--- src/rtl/ram_port_pkg.sv ---
// Shared types and constants for the RAM port initiator.
package ram_port_pkg;

  // CLEAR zero-fills the RAM after reset; RUN serves commands until the next reset.
  typedef enum logic {CLEAR, RUN} ram_port_state_t;

  // Reads accepted but not yet popped; also the response FIFO depth.
  localparam int OCC_MAX = 2;

endpackage

--- src/rtl/ram_rsp_fifo2.sv ---
// Two-entry response FIFO. It buffers read data against response backpressure.
module ram_rsp_fifo2 #(
  parameter int D_WIDTH = 8
) (
  input  logic               clk,
  input  logic               reset,
  input  logic               push,
  input  logic [D_WIDTH-1:0] push_data,
  input  logic               pop,
  output logic               valid,
  output logic               full,
  output logic [D_WIDTH-1:0] data
);

  logic [D_WIDTH-1:0] r_mem [2];
  logic               r_wr_ptr;
  logic               r_rd_ptr;
  logic [1:0]         r_count;
  logic               w_push;
  logic               w_pop;

  assign w_push = push & ~full;
  assign w_pop  = pop & valid;
  assign valid  = (r_count != 2'd0);
  assign full   = (r_count == 2'd2);
  assign data   = r_mem[r_rd_ptr];

  // Storage is not reset; only the pointers and count say what is valid.
  always_ff @(posedge clk) begin
    if (w_push) r_mem[r_wr_ptr] <= push_data;
  end

  // Pointer and count update; a simultaneous push and pop leaves the count unchanged.
  always_ff @(posedge clk) begin
    if (reset) begin
      r_wr_ptr <= 1'b0;
      r_rd_ptr <= 1'b0;
      r_count  <= 2'd0;
    end else begin
      if (w_push) r_wr_ptr <= ~r_wr_ptr;
      if (w_pop)  r_rd_ptr <= ~r_rd_ptr;
      case ({w_push, w_pop})
        2'b10:   r_count <= r_count + 2'd1;
        2'b01:   r_count <= r_count - 2'd1;
        default: r_count <= r_count;
      endcase
    end
  end

endmodule

--- src/rtl/ram_port_initiator.sv ---
// Initiator side of the RAM port: zero-fills the RAM after reset, then turns
// single-beat read/write commands into RAM accesses and returns read data in order.
module ram_port_initiator
  import ram_port_pkg::*;
#(
  parameter int A_WIDTH = 3,
  parameter int D_WIDTH = 8
) (
  input  logic               clk,
  input  logic               reset,
  output logic               init_done,
  input  logic               cmd_valid,
  output logic               cmd_ready,
  input  logic               cmd_wr,
  input  logic [A_WIDTH-1:0] cmd_add,
  input  logic [D_WIDTH-1:0] cmd_data,
  output logic               rsp_valid,
  input  logic               rsp_ready,
  output logic [D_WIDTH-1:0] rsp_data,
  output logic               mem_we,
  output logic [A_WIDTH-1:0] mem_w_add,
  output logic [D_WIDTH-1:0] mem_w_data,
  output logic [A_WIDTH-1:0] mem_r_add,
  input  logic [D_WIDTH-1:0] mem_r_data
);

  localparam logic [A_WIDTH-1:0] CLR_LAST = '1;

  ram_port_state_t    r_state;
  ram_port_state_t    w_state_next;
  logic [A_WIDTH-1:0] r_clr_cnt;
  logic [1:0]         r_occ;
  logic               r_rd_pend;
  logic               w_accept;
  logic               w_rd_accept;
  logic               w_pop;
  logic               w_fifo_full;

  assign w_rd_accept = w_accept & ~cmd_wr;
  assign w_pop       = rsp_valid & rsp_ready;

  // State register.
  always_ff @(posedge clk) begin
    if (reset) r_state <= CLEAR;
    else       r_state <= w_state_next;
  end

  // Next state and RAM/command muxing. cmd_ready depends only on registered state and occupancy.
  always_comb begin
    w_state_next = r_state;
    init_done    = 1'b0;
    cmd_ready    = 1'b0;
    w_accept     = 1'b0;
    mem_we       = 1'b0;
    mem_w_add    = cmd_add;
    mem_w_data   = cmd_data;
    mem_r_add    = cmd_add;
    case (r_state)
      CLEAR: begin
        mem_we     = 1'b1;
        mem_w_add  = r_clr_cnt;
        mem_w_data = '0;
        if (r_clr_cnt == CLR_LAST) w_state_next = RUN;
      end
      RUN: begin
        init_done = 1'b1;
        cmd_ready = (r_occ < 2'(OCC_MAX));
        w_accept  = cmd_valid & (r_occ < 2'(OCC_MAX));
        mem_we    = w_accept & cmd_wr;
      end
      default: w_state_next = CLEAR;
    endcase
  end

  // Fill counter, read-pending flag and read occupancy.
  always_ff @(posedge clk) begin
    if (reset) begin
      r_clr_cnt <= '0;
      r_occ     <= 2'd0;
      r_rd_pend <= 1'b0;
    end else begin
      // Counter parks on the last address so the fill never wraps.
      if (r_state == CLEAR && r_clr_cnt != CLR_LAST) r_clr_cnt <= r_clr_cnt + 1'b1;
      r_rd_pend <= w_rd_accept;
      case ({w_rd_accept, w_pop})
        2'b10:   r_occ <= r_occ + 2'd1;
        2'b01:   r_occ <= r_occ - 2'd1;
        default: r_occ <= r_occ;
      endcase
    end
  end

  // Read data arrives one cycle after the read address and is pushed while rd_pend is set.
  ram_rsp_fifo2 #(
    .D_WIDTH (D_WIDTH)
  ) u_rsp_fifo (
    .clk       (clk),
    .reset     (reset),
    .push      (r_rd_pend),
    .push_data (mem_r_data),
    .pop       (rsp_ready),
    .valid     (rsp_valid),
    .full      (w_fifo_full),
    .data      (rsp_data)
  );

  // Occupancy limit keeps the FIFO from ever seeing a push while full.
  a_no_overflow: assert property (@(posedge clk) disable iff (reset) !(r_rd_pend && w_fifo_full));

endmodule

--- config.mk ---
export PLATFORM = ihp-sg13g2
export DESIGN_NAME = ram_port_initiator
export DESIGN_NICKNAME = d
export VERILOG_FILES = /design/src/rtl/ram_port_pkg.sv /design/src/rtl/ram_rsp_fifo2.sv /design/src/rtl/ram_port_initiator.sv
export SDC_FILE = /design/constraint.sdc
export NUM_CORES = 1
export LEC_CHECK = 0
export BUFFER_PORTS_ARGS = -buffer_cell sg13g2_buf_2
export CAP_MARGIN = 40
export CORE_MARGIN = 20
export CORE_UTILIZATION = 40
export DETAILED_ROUTE_END_ITERATION = 16
export PLACE_DENSITY = 0.66
export SLEW_MARGIN = 20
export SYNTH_ARGS = -nofsm -noshare
export SYNTH_HDL_FRONTEND = slang
export SYNTH_SLANG_ARGS = --single-unit
--- constraint.sdc ---
create_clock -name clk -period 2.6 [get_ports clk]
set_input_delay 0 -clock clk [delete_from_list [all_inputs] [get_ports clk]]
set_output_delay 0 -clock clk [all_outputs]
set_load 0.05 [all_outputs]
# [Yosys cells after proc, flatten, opt, wreduce, memory -nomap -nowiden]
# Memory sizes are Yosys's and may differ from the RTL's. A register that Yosys moved wholly into a read port is not among the register bits.
# Index checks and enable logic that the tools add are counted.
[op_classes] n_addsub=5 n_mux=14 n_eq_ne=7 bitwise_logic=10 n_lt_le_gt_ge=1 reduce_logical=4
[ops] operator="2-to-1 mux 1 bit" n=9
[ops] operator="2-to-1 mux 8 bit" n=1
[ops] operator="one-hot mux 2 bit (2 select lines)" n=2
[ops] operator="== test 2 bit (second input constant)" n=3
[ops] operator="nonzero test 2 bit" n=3
[ops] operator="bitwise AND 1 bit" n=5
[ops] operator="NOT 1 bit" n=5
[ops] operator="adder 2 x 1 -> 2 bit (second input constant)" n=2
[ops] operator="== test 2 x 1 -> 1 bit (second input constant)" n=2
[ops] operator="subtractor 2 x 1 -> 2 bit (second input constant)" n=2
[ops] operator="adder 3 x 1 -> 3 bit (second input constant)" n=1
[ops] operator="== test 3 bit (second input constant)" n=1
[ops] operator="2-to-1 mux 3 bit" n=1
[ops] operator="!= test 3 bit (second input constant)" n=1
[ops] operator="less-than comparator 2 bit (second input constant)" n=1
[ops] operator="one-hot mux 1 bit (2 select lines)" n=1
[ops] operator="logical AND 1 bit" n=1
[word_totals] regBits=11 ramBits=16 n_memories=1
[mem_list] name="u_rsp_fifo.r_mem" depth=2 width=8 rd=1 rd_ports_with_merged_regs=1 wr=1 line_no="ram_rsp_fifo2.sv:15" source="logic [D_WIDTH-1:0] r_mem [2];"

# [Longest topological paths before layout]
# Gate-level depths: netlist of the first run.
[depth] depth_word=6 ltp_mapped=5

# [By module]
# Synthesis of the first run repeated with hierarchy kept, for this count alone.
[unflattened] hier_cells=126 hier_area_um2=2522.0
[by_module_without_submodules] mod="ram_rsp_fifo2" instances=1 cells_per_inst=72 area_per_inst_um2=1738.2
[by_module_without_submodules] mod="ram_port_initiator" instances=1 cells_per_inst=54 area_per_inst_um2=783.8

# [Worst setup path after synthesis of the first run]
# Ideal clock, no wire load.
[synth_timing] path_kind="register to register" start="reg r_state" end="reg r_occ[0]" setup_time_ns=0.122 path_stages_with_launch=6 setup_slack_ns=1.606 period_less_slack_ns=0.994 arrival_time_ns=0.872 n_path_buf=1 cell_sequence="dfrbpq_1 buf_8 nand2b_1 nor2_1 xnor2_1 mux2_1"
[synth_via] elab_chain_cells=4 elab_cells_between_ends=6
[synth_rtl] element="start, declared" line_no="ram_port_initiator.sv:29" source="ram_port_state_t r_state;"
[synth_rtl] element="start signal, assigned" line_no="ram_port_initiator.sv:45" source="else r_state <= w_state_next;"
[synth_rtl] element="2-to-1 mux 1 bit *" line_no="ram_port_initiator.sv:58" source="case (r_state)"
[synth_rtl] element="bitwise AND 1 bit *" line_no="ram_port_initiator.sv:39" source="assign w_rd_accept = w_accept & ~cmd_wr;"
[synth_rtl] element="== test 2 x 1 -> 1 bit or == test 2 bit (tied branches)" line_no="ram_port_initiator.sv:85" source="case ({w_rd_accept, w_pop})"
[synth_rtl] element="one-hot mux 2 bit (2 select lines) or nonzero test 2 bit (tied branches)"
[synth_rtl] element="end signal, assigned" line_no="ram_port_initiator.sv:86" source="2'b10: r_occ <= r_occ + 2'd1;"
[synth_rtl] element="end signal, assigned" line_no="ram_port_initiator.sv:87" source="2'b01: r_occ <= r_occ - 2'd1;"
[synth_rtl] element="end signal, assigned" line_no="ram_port_initiator.sv:88" source="default: r_occ <= r_occ;"
[synth_rtl] element="end, declared" line_no="ram_port_initiator.sv:32" source="logic [1:0] r_occ;"
# Mark *: on every way between the ends. The rest lies on a longest branch, timed or not.
# A chain may end at the register's enable or synchronous reset.

# [Worst setup path in the final report of the first run]
[layout_timing] start="reg u_rsp_fifo.r_count[0]" end="mem u_rsp_fifo.r_mem[1][1]"
[layout_via] elab_chain_cells=5
[layout_rtl] element="start, declared" line_no="ram_rsp_fifo2.sv:18" source="logic [1:0] r_count;"
[layout_rtl] element="start signal, assigned" line_no="ram_rsp_fifo2.sv:43" source="2'b10: r_count <= r_count + 2'd1;"
[layout_rtl] element="start signal, assigned" line_no="ram_rsp_fifo2.sv:44" source="2'b01: r_count <= r_count - 2'd1;"
[layout_rtl] element="start signal, assigned" line_no="ram_rsp_fifo2.sv:45" source="default: r_count <= r_count;"
[layout_rtl] element="== test 2 bit" line_no="ram_rsp_fifo2.sv:25" source="assign full = (r_count == 2'd2);"
[layout_rtl] element="NOT 1 bit" line_no="ram_rsp_fifo2.sv:22" source="assign w_push = push & ~full;"
[layout_rtl] element="bitwise AND 1 bit" line_no="ram_rsp_fifo2.sv:22"
[layout_rtl] element="2-to-1 mux 1 bit" line_no="ram_rsp_fifo2.sv:30" source="if (w_push) r_mem[r_wr_ptr] <= push_data;"
[layout_rtl] element="2-to-1 mux 1 bit (implied by the code)" line_no="ram_rsp_fifo2.sv:30"
[layout_rtl] element="end, declared" line_no="ram_rsp_fifo2.sv:15"
# No other way between the ends.

==> results.yml, run 1 <==
detailed_routing:
  vias_per_cell: 4.99
  dr_wl_metal3_um: 1780
  wl_metal2_um: 2760
  wl_per_cell_um: 21.5
  drt_iter0_drc: 39
  metal4RoutedLength_um: 23
  dr.pass1.iters: 3
  antenna_violating_nets_post_route: 0
  drc: 0
  num_vias: 1058
  totalWireLength_um: 4560
cells_and_area:
  drive_above_1_share_pct: 27.4
  stdcell_count: 212
  seq_area_um2: 1370
  antenna_cells: 0
  layout.nets: 238
  n_fill_cell: 337
  syn_to_final_growth_pct: 31.3
  multiInputGateArea_um2: 1030
setup_path:
  regToRegSetupSlack_ps: 1470
  reg2reg_depth: 3
  crit_start: "u_rsp_fifo.r_count[0]"
  required_ps: 2680
  startpoint_type: "register"
  r2r-end: "u_rsp_fifo.r_mem[1][1]"
  slowest_delay_ps: 410
  crit_path_end_kind: "register"
  cp_top_family: "simple AND/OR/NAND/NOR gates"
  worst-path-buf-inv: 0
  worst_ep_arrival_time_ps: 1210
  slowest_stage: "nand3_1"
  r2r-start: "u_rsp_fifo.r_count[0]"
  cp_cell_sequence: "nand2b_2 -> nand3_1 -> mux2_1"
  worst-path-max-fanout: 8
  path_class: "register to register"
outcome:
  status: "finished clean"
global_route:
  antenna_found_initial: 0
  grt_pass1_wl_um: 6910
  grt.overflow.total: 0
  grtUsageTotal_pct: 4.48
  grt_max_degree: 9
  grt_pass1_vias: 1108
logic_synthesis:
  synth_top_area_share_pct: 54.4
  synth_seq_area_share_pct: 54.4
  syn_avg_cell_area_um2: 19.7
  synth_common_cells: "dfrbpq_1, mux2_1, and2_1, nor2_1, a21oi_1"
  dominantRegCellSynth: "dfrbpq_1"
  synth_area_leaders: "dfrbpq_1, mux2_1, and2_1"
  ys_seq_elements: 28
  synth_cell_types: 25
  syn_area_um2: 2520
  yosysMostFrequentCell: "dfrbpq_1"
  synth_cells: 128
  ys_warn_count: 1
  synth_top_area_cell: "dfrbpq_1"
clock_tree:
  cts_max_level: 2
  cts.sinks: 28
  cts_setup_buffers: 0
  clk_pin_slew_ps: 50
  cts_max_path_buffers: 2
  root_buffer: "buf_4"
  insertion_delay_ps: 200
  numCtsBuffers: 5
  cts_tree: "built"
worst_hold_path:
  hp-start: "mem_r_data[1]"
  whs_path_depth: 2
  whs_endpoint: "u_rsp_fifo.r_mem[1][1]"
  hp-class: "input port to register"
placement:
  dpl.cell_count: 199
  dp_hpwl_um: 3590
  io_buffer_count: 49
  gp_congestion: 0.500
timing:
  fin_crit_sh_pct: 43.4
  setup_viol: 0
  skew_ps: 1.34
  finalSetupTns_ps: 0
  period_needed_ps: 1130
  slew_headroom_pct: 80.7
  rsz0062_at_grt: "false"
  drv_slew: 0
  tightest_slew_ps: 484
  fanout_violations: 0
  hold_viol: 0
  fmax_mhz: 887
power:
  p_leak_uw: 0.184
  power_density_nw_per_um2: 255
  ir_drop_mv: 1.19
floorplan:
  initial_core_util_pct: 42.1
  core_um2: 5990
  die_w_um: 119
  nWellTaps: 0
  die_area_um2: 14300
  die_y_um: 119
  pin_count: 50
  num_rows: 20
run:
  cap_violations: 0
## worst max path at each step
stage               cells after the start                     end  slack (ps)
floorplan                               5                r_occ[0]        1610
global placement                        3  u_rsp_fifo.r_mem[1][0]        1550
detailed placement                      3  u_rsp_fifo.r_mem[1][3]        1470
CTS                                     3  u_rsp_fifo.r_mem[1][3]        1460
global route                            3  u_rsp_fifo.r_mem[1][1]        1370
finish                                  3  u_rsp_fifo.r_mem[1][1]        1470
## through the flow
step	instance area [um2]	hold slack (ps)	setup slack (ps)	utilization, %	power (uW)
2_1_floorplan	2720	129	1610	-	660
3_3_place_gp	3110	142	1550	51.9	687
3_5_place_dp	3110	143	1470	51.9	688
4_1_cts	3310	1.25	1460	55.3	851
5_1_grt	3310	2.13	1370	55.3	869
6_report	3310	8.05	1470	55.3	845
## logic make-up (layout without fill, tap and decap cells)
logic type             count (synthesis)  in the layout  share of synthesized area (%)
buffers and inverters                 14             71                           4.32
flip-flops                            28             28                           54.4
multiplexers                          27             27                           19.4
XOR/XNOR                               3              3                           1.73
other                                  1             28                          0.288
AND/OR/NAND/NOR                       38             38                           13.3
AO/OA/AOI/OAI                         17             17                           6.48
## timing repair
| action | 4_1_cts | 5_1_grt |
|---|---|---|
| hold buffers | 8 | 0 |
| resized for setup | 0 | 0 |
| hold endpoints to repair | 13 | 0 |
## power breakdown
group	total (uW)	internal [uW]	switching, uW
sequential	605	598	6.89
clock	157	71.2	86.0
combinational	83.0	36.7	46.2
total	845	706	139
## layout by cell type (no fill, tap or decap)
master         netlist  layout
nand3_1              3       3
nor2_1               9       9
a21o_1               2       2
nand3b_1             1       1
nand2b_1             3       3
nand2_1              4       4
o21ai_1              6       6
xnor2_1              1       1
buf_4                0       5
nor2b_1              2       2
dlygate4sd3_1        0       8
buf_1                6       3
xor2_1               2       2
mux2_1              27      27
dfrbpq_1            28      28
buf_2                1      49
a21oi_1              8       8
nor2_2               1       1
nand2b_2             1       1
tiehi                1      28
a22oi_1              1       1
nor3_1               3       3
and2_1               9       9
nand2_2              1       1
inv_1                6       6
or2_2                1       1
## worst register-to-register path: cells and delay by family (launching register included)
family / cells / stage delay [ps]
muxes: 1 / 230
DFF: 1 / 240
and+or+nand+nor: 2 / 540
## cell type report
class | instances | area share [%]
Timing Repair Buffer | 60 | 18.0
Multi-Input combinational cell | 85 | 31.2
Sequential cell | 28 | 41.4
Clock buffer | 5 | 2.19
Tie cell | 28 | 6.14
Inverter | 6 | 0.987
## state kept, by name (all words and copies together), names as in the netlist, named ones only
name and cells:
r_occ 2, u_rsp_fifo.r_wr_ptr 1, r_rd_pend 1, r_state 1, u_rsp_fifo.r_rd_ptr 1, u_rsp_fifo.r_count 2, r_clr_cnt 3, u_rsp_fifo.r_mem 16
## metal layers
layer / GRT usage (%) / part of all wire, % / up-vias
Metal3: 6.50 / 39 / 9
Metal5: 0 / 0 / -
Metal1: - / - / 591
Metal4: 0 / 0.50 / 0
Metal2: 12.2 / 60 / 458
Note: power is estimated with default switching activity, not from simulation.
==> inputs of run 2 (changes only) <==
- ABC_AREA: default -> 1
- PLACE_DENSITY: 0.66 -> 0.65
- clock period: 2.6 -> 1.13 ns (I/O delays scaled with it)
==> results.yml, run 2 <==
outcome:
  status: "finished clean"
floorplan:
  core_um2: 6060
  pin_count: 50
  nWellTaps: 0
  die_area_um2: 14500
  initial_core_util_pct: 42.8
  die_w_um: 120
  die_y_um: 120
  num_rows: 20
placement:
  dp_hpwl_um: 3800
  place_area_um2: 3210
  io_buffer_count: 49
  gp_congestion: 0.482
timing:
  fanout_violations: 0
  timing.hold.ws_ps: 108
  skew_ps: 3.47
  hold_viol: 0
  rsz0062_at_grt: "false"
  slew_headroom_pct: 90.2
  tightest_slew_ps: 246
  finalSetupTns_ps: 0
  fin_crit_sh_pct: 91.1
  fmax_mhz: 971
  drv_slew: 0
  period_needed_ps: 1030
  setup_viol: 0
clock_tree:
  cts.sinks: 28
  ctsResizeCount: 0
  numCtsBuffers: 5
  cts_max_level: 2
  insertion_delay_ps: 200
  clk_pin_slew_ps: 50
  root_buffer: "buf_4"
  cts_tree: "built"
  cts_max_path_buffers: 2
global_route:
  grt_max_degree: 9
  grt_pass1_vias: 1228
  grtUsageTotal_pct: 4.72
  grt_pass1_wl_um: 7460
  grt.overflow.total: 0
  antenna_found_initial: 0
power:
  p_leak_uw: 0.177
  intPower_uw: 1790
  clockPowerShare_pct: 17.3
  seq_power_share_pct: 62.7
  power_density_nw_per_um2: 669
  pwr-share-comb_pct: 20.0
  ir_drop_mv: 4.86
  p_sw_share_pct: 22.9
  switching_power_uw: 530
  total_power_uw: 2320
cells_and_area:
  final_area_um2: 3470
  layout.nets: 286
  top_regs: "u_rsp_fifo.r_mem x16, r_clr_cnt x3"
  final_cell_mix: "buf_2, inv_1, nand2_1, tiehi, dfrbpq_1"
  antenna_cells: 0
  final_common_cell: "buf_2"
  largest_reg_flops: 16
  top_register: "u_rsp_fifo.r_mem"
  n_fill_cell: 355
  syn_to_final_growth_pct: 33.8
  drive_above_1_share_pct: 25.1
logic_synthesis:
  dominantRegCellSynth: "dfrbpq_1"
  syn_avg_cell_area_um2: 15.2
  yosysMostFrequentCell: "inv_1"
  synth_area_leaders: "dfrbpq_1, nand2_1, inv_1"
  synth_seq_area_share_pct: 52.9
  ys_seq_elements: 28
  synth_top_area_share_pct: 52.9
  synth_common_cells: "inv_1, dfrbpq_1, nand2_1, nor2_1, a21oi_1"
  synth_cell_types: 24
  ys_warn_count: 1
  synth_cells: 170
  synth_top_area_cell: "dfrbpq_1"
  syn_area_um2: 2590
run:
  cap_violations: 0
setup_path:
  worst-path-max-fanout: 5
  path_class: "register to register"
  crit_path_end_kind: "register"
  required_ps: 1210
  worst_ep_arrival_time_ps: 1110
  regToRegSetupSlack_ps: 100
  reg2reg_depth: 5
  startpoint_type: "register"
  r2r-end: "r_rd_pend"
  r2r-start: "r_state"
detailed_routing:
  drc: 0
  antenna_violating_nets_post_route: 0
  dr_wl_metal3_um: 1790
  vias_per_cell: 4.52
  drt_iter0_drc: 20
  wl_metal2_um: 2870
  wl_per_cell_um: 17.8
  metal4RoutedLength_um: 18
  totalWireLength_um: 4670
  top_layer: "Metal4"
  num_vias: 1190
  dr.pass1.iters: 4
worst_hold_path:
  hp-class: "input port to register"
  whs_path_depth: 4
  hp-start: "cmd_wr"
  whs_endpoint: "r_occ[0]"
[run 2: changes by cell type after synthesis, moves of 4 or more]
cell	delta
a21oi_1	+6
and2_1	-8
inv_1	+24
mux2_1	-19
nand2_1	+24
nor2_1	+6
nor2_2	+4
o21ai_1	+7
[run 2: metal layers]
metal   vias to the layer above  GRT usage [%]
Metal3                        4           6.73
Metal1                      705              -
Metal4                        0              0
Metal5                        -              0
Metal2                      481           13.0
[run 2: stage by stage]
step	cells	util [%]	worst slack (ps)
2_1_floorplan	197	-	80.7
3_3_place_gp	245	52.9	232
3_5_place_dp	245	52.9	207
4_1_cts	263	57.2	114
5_1_grt	263	57.2	7.87
6_report	263	57.2	100
[run 2: logic make-up after synthesis]
kind of cell           count (synthesis)  share of synthesized area, %
XOR/XNOR                               3                          1.68
buffers and inverters                 40                          9.94
AO/OA/AOI/OAI                         30                          11.1
flip-flops                            28                          52.9
multiplexers                           8                          5.60
other                                  1                         0.280
AND/OR/NAND/NOR                       60                          18.4
[run 2: power groups by stage]
stage	clock network [uW]	logic (uW)	registers, uW
after global placement	0	446	1470
after global routing	450	524	1460
after CTS	419	469	1450
after floorplan	0	361	1440
after detailed placement	0	449	1470
final	400	464	1450
[run 2: how the worst max path moves through the flow]
| stage | startpoint | slack [ps] | endpoint | cells past startpoint |
|---|---|---|---|---|
| 6_report | r_state | 100 | r_rd_pend | 5 |
| 5_1_grt | r_state | 8 | r_rd_pend | 5 |
| 4_1_cts | r_state | 110 | r_rd_pend | 5 |
| 3_5_place_dp | u_rsp_fifo.r_count[0] | 210 | u_rsp_fifo.r_mem[1][5] | 7 |
| 3_3_place_gp | u_rsp_fifo.r_count[0] | 230 | u_rsp_fifo.r_mem[1][5] | 7 |
| 2_1_floorplan | r_state | 80 | r_occ[1] | 7 |
[run 2: final cells by class]
| class | count | area (um2) | area share, % |
|---|---|---|---|
| Clock buffer | 8 | 94.3 | 2.72 |
| Timing Repair Buffer | 65 | 651 | 18.8 |
| Inverter | 33 | 189 | 5.45 |
| Tie cell | 28 | 203 | 5.86 |
| Sequential cell | 28 | 1370 | 39.6 |
| Multi-Input combinational cell | 101 | 954 | 27.5 |
[run 2: critical path: stages (launching register included)]
cell	delay [ps]
dfrbpq_2	210
inv_2	60
nor2_2	60
nand3_1	140
nor2_1	70
dlygate4sd3_1	380
[run 2: repair_timing]
item / in CTS / in global routing
hold endpoints to repair: 18 / 0
setup buffers: 0 / 0
hold buffers: 10 / 0
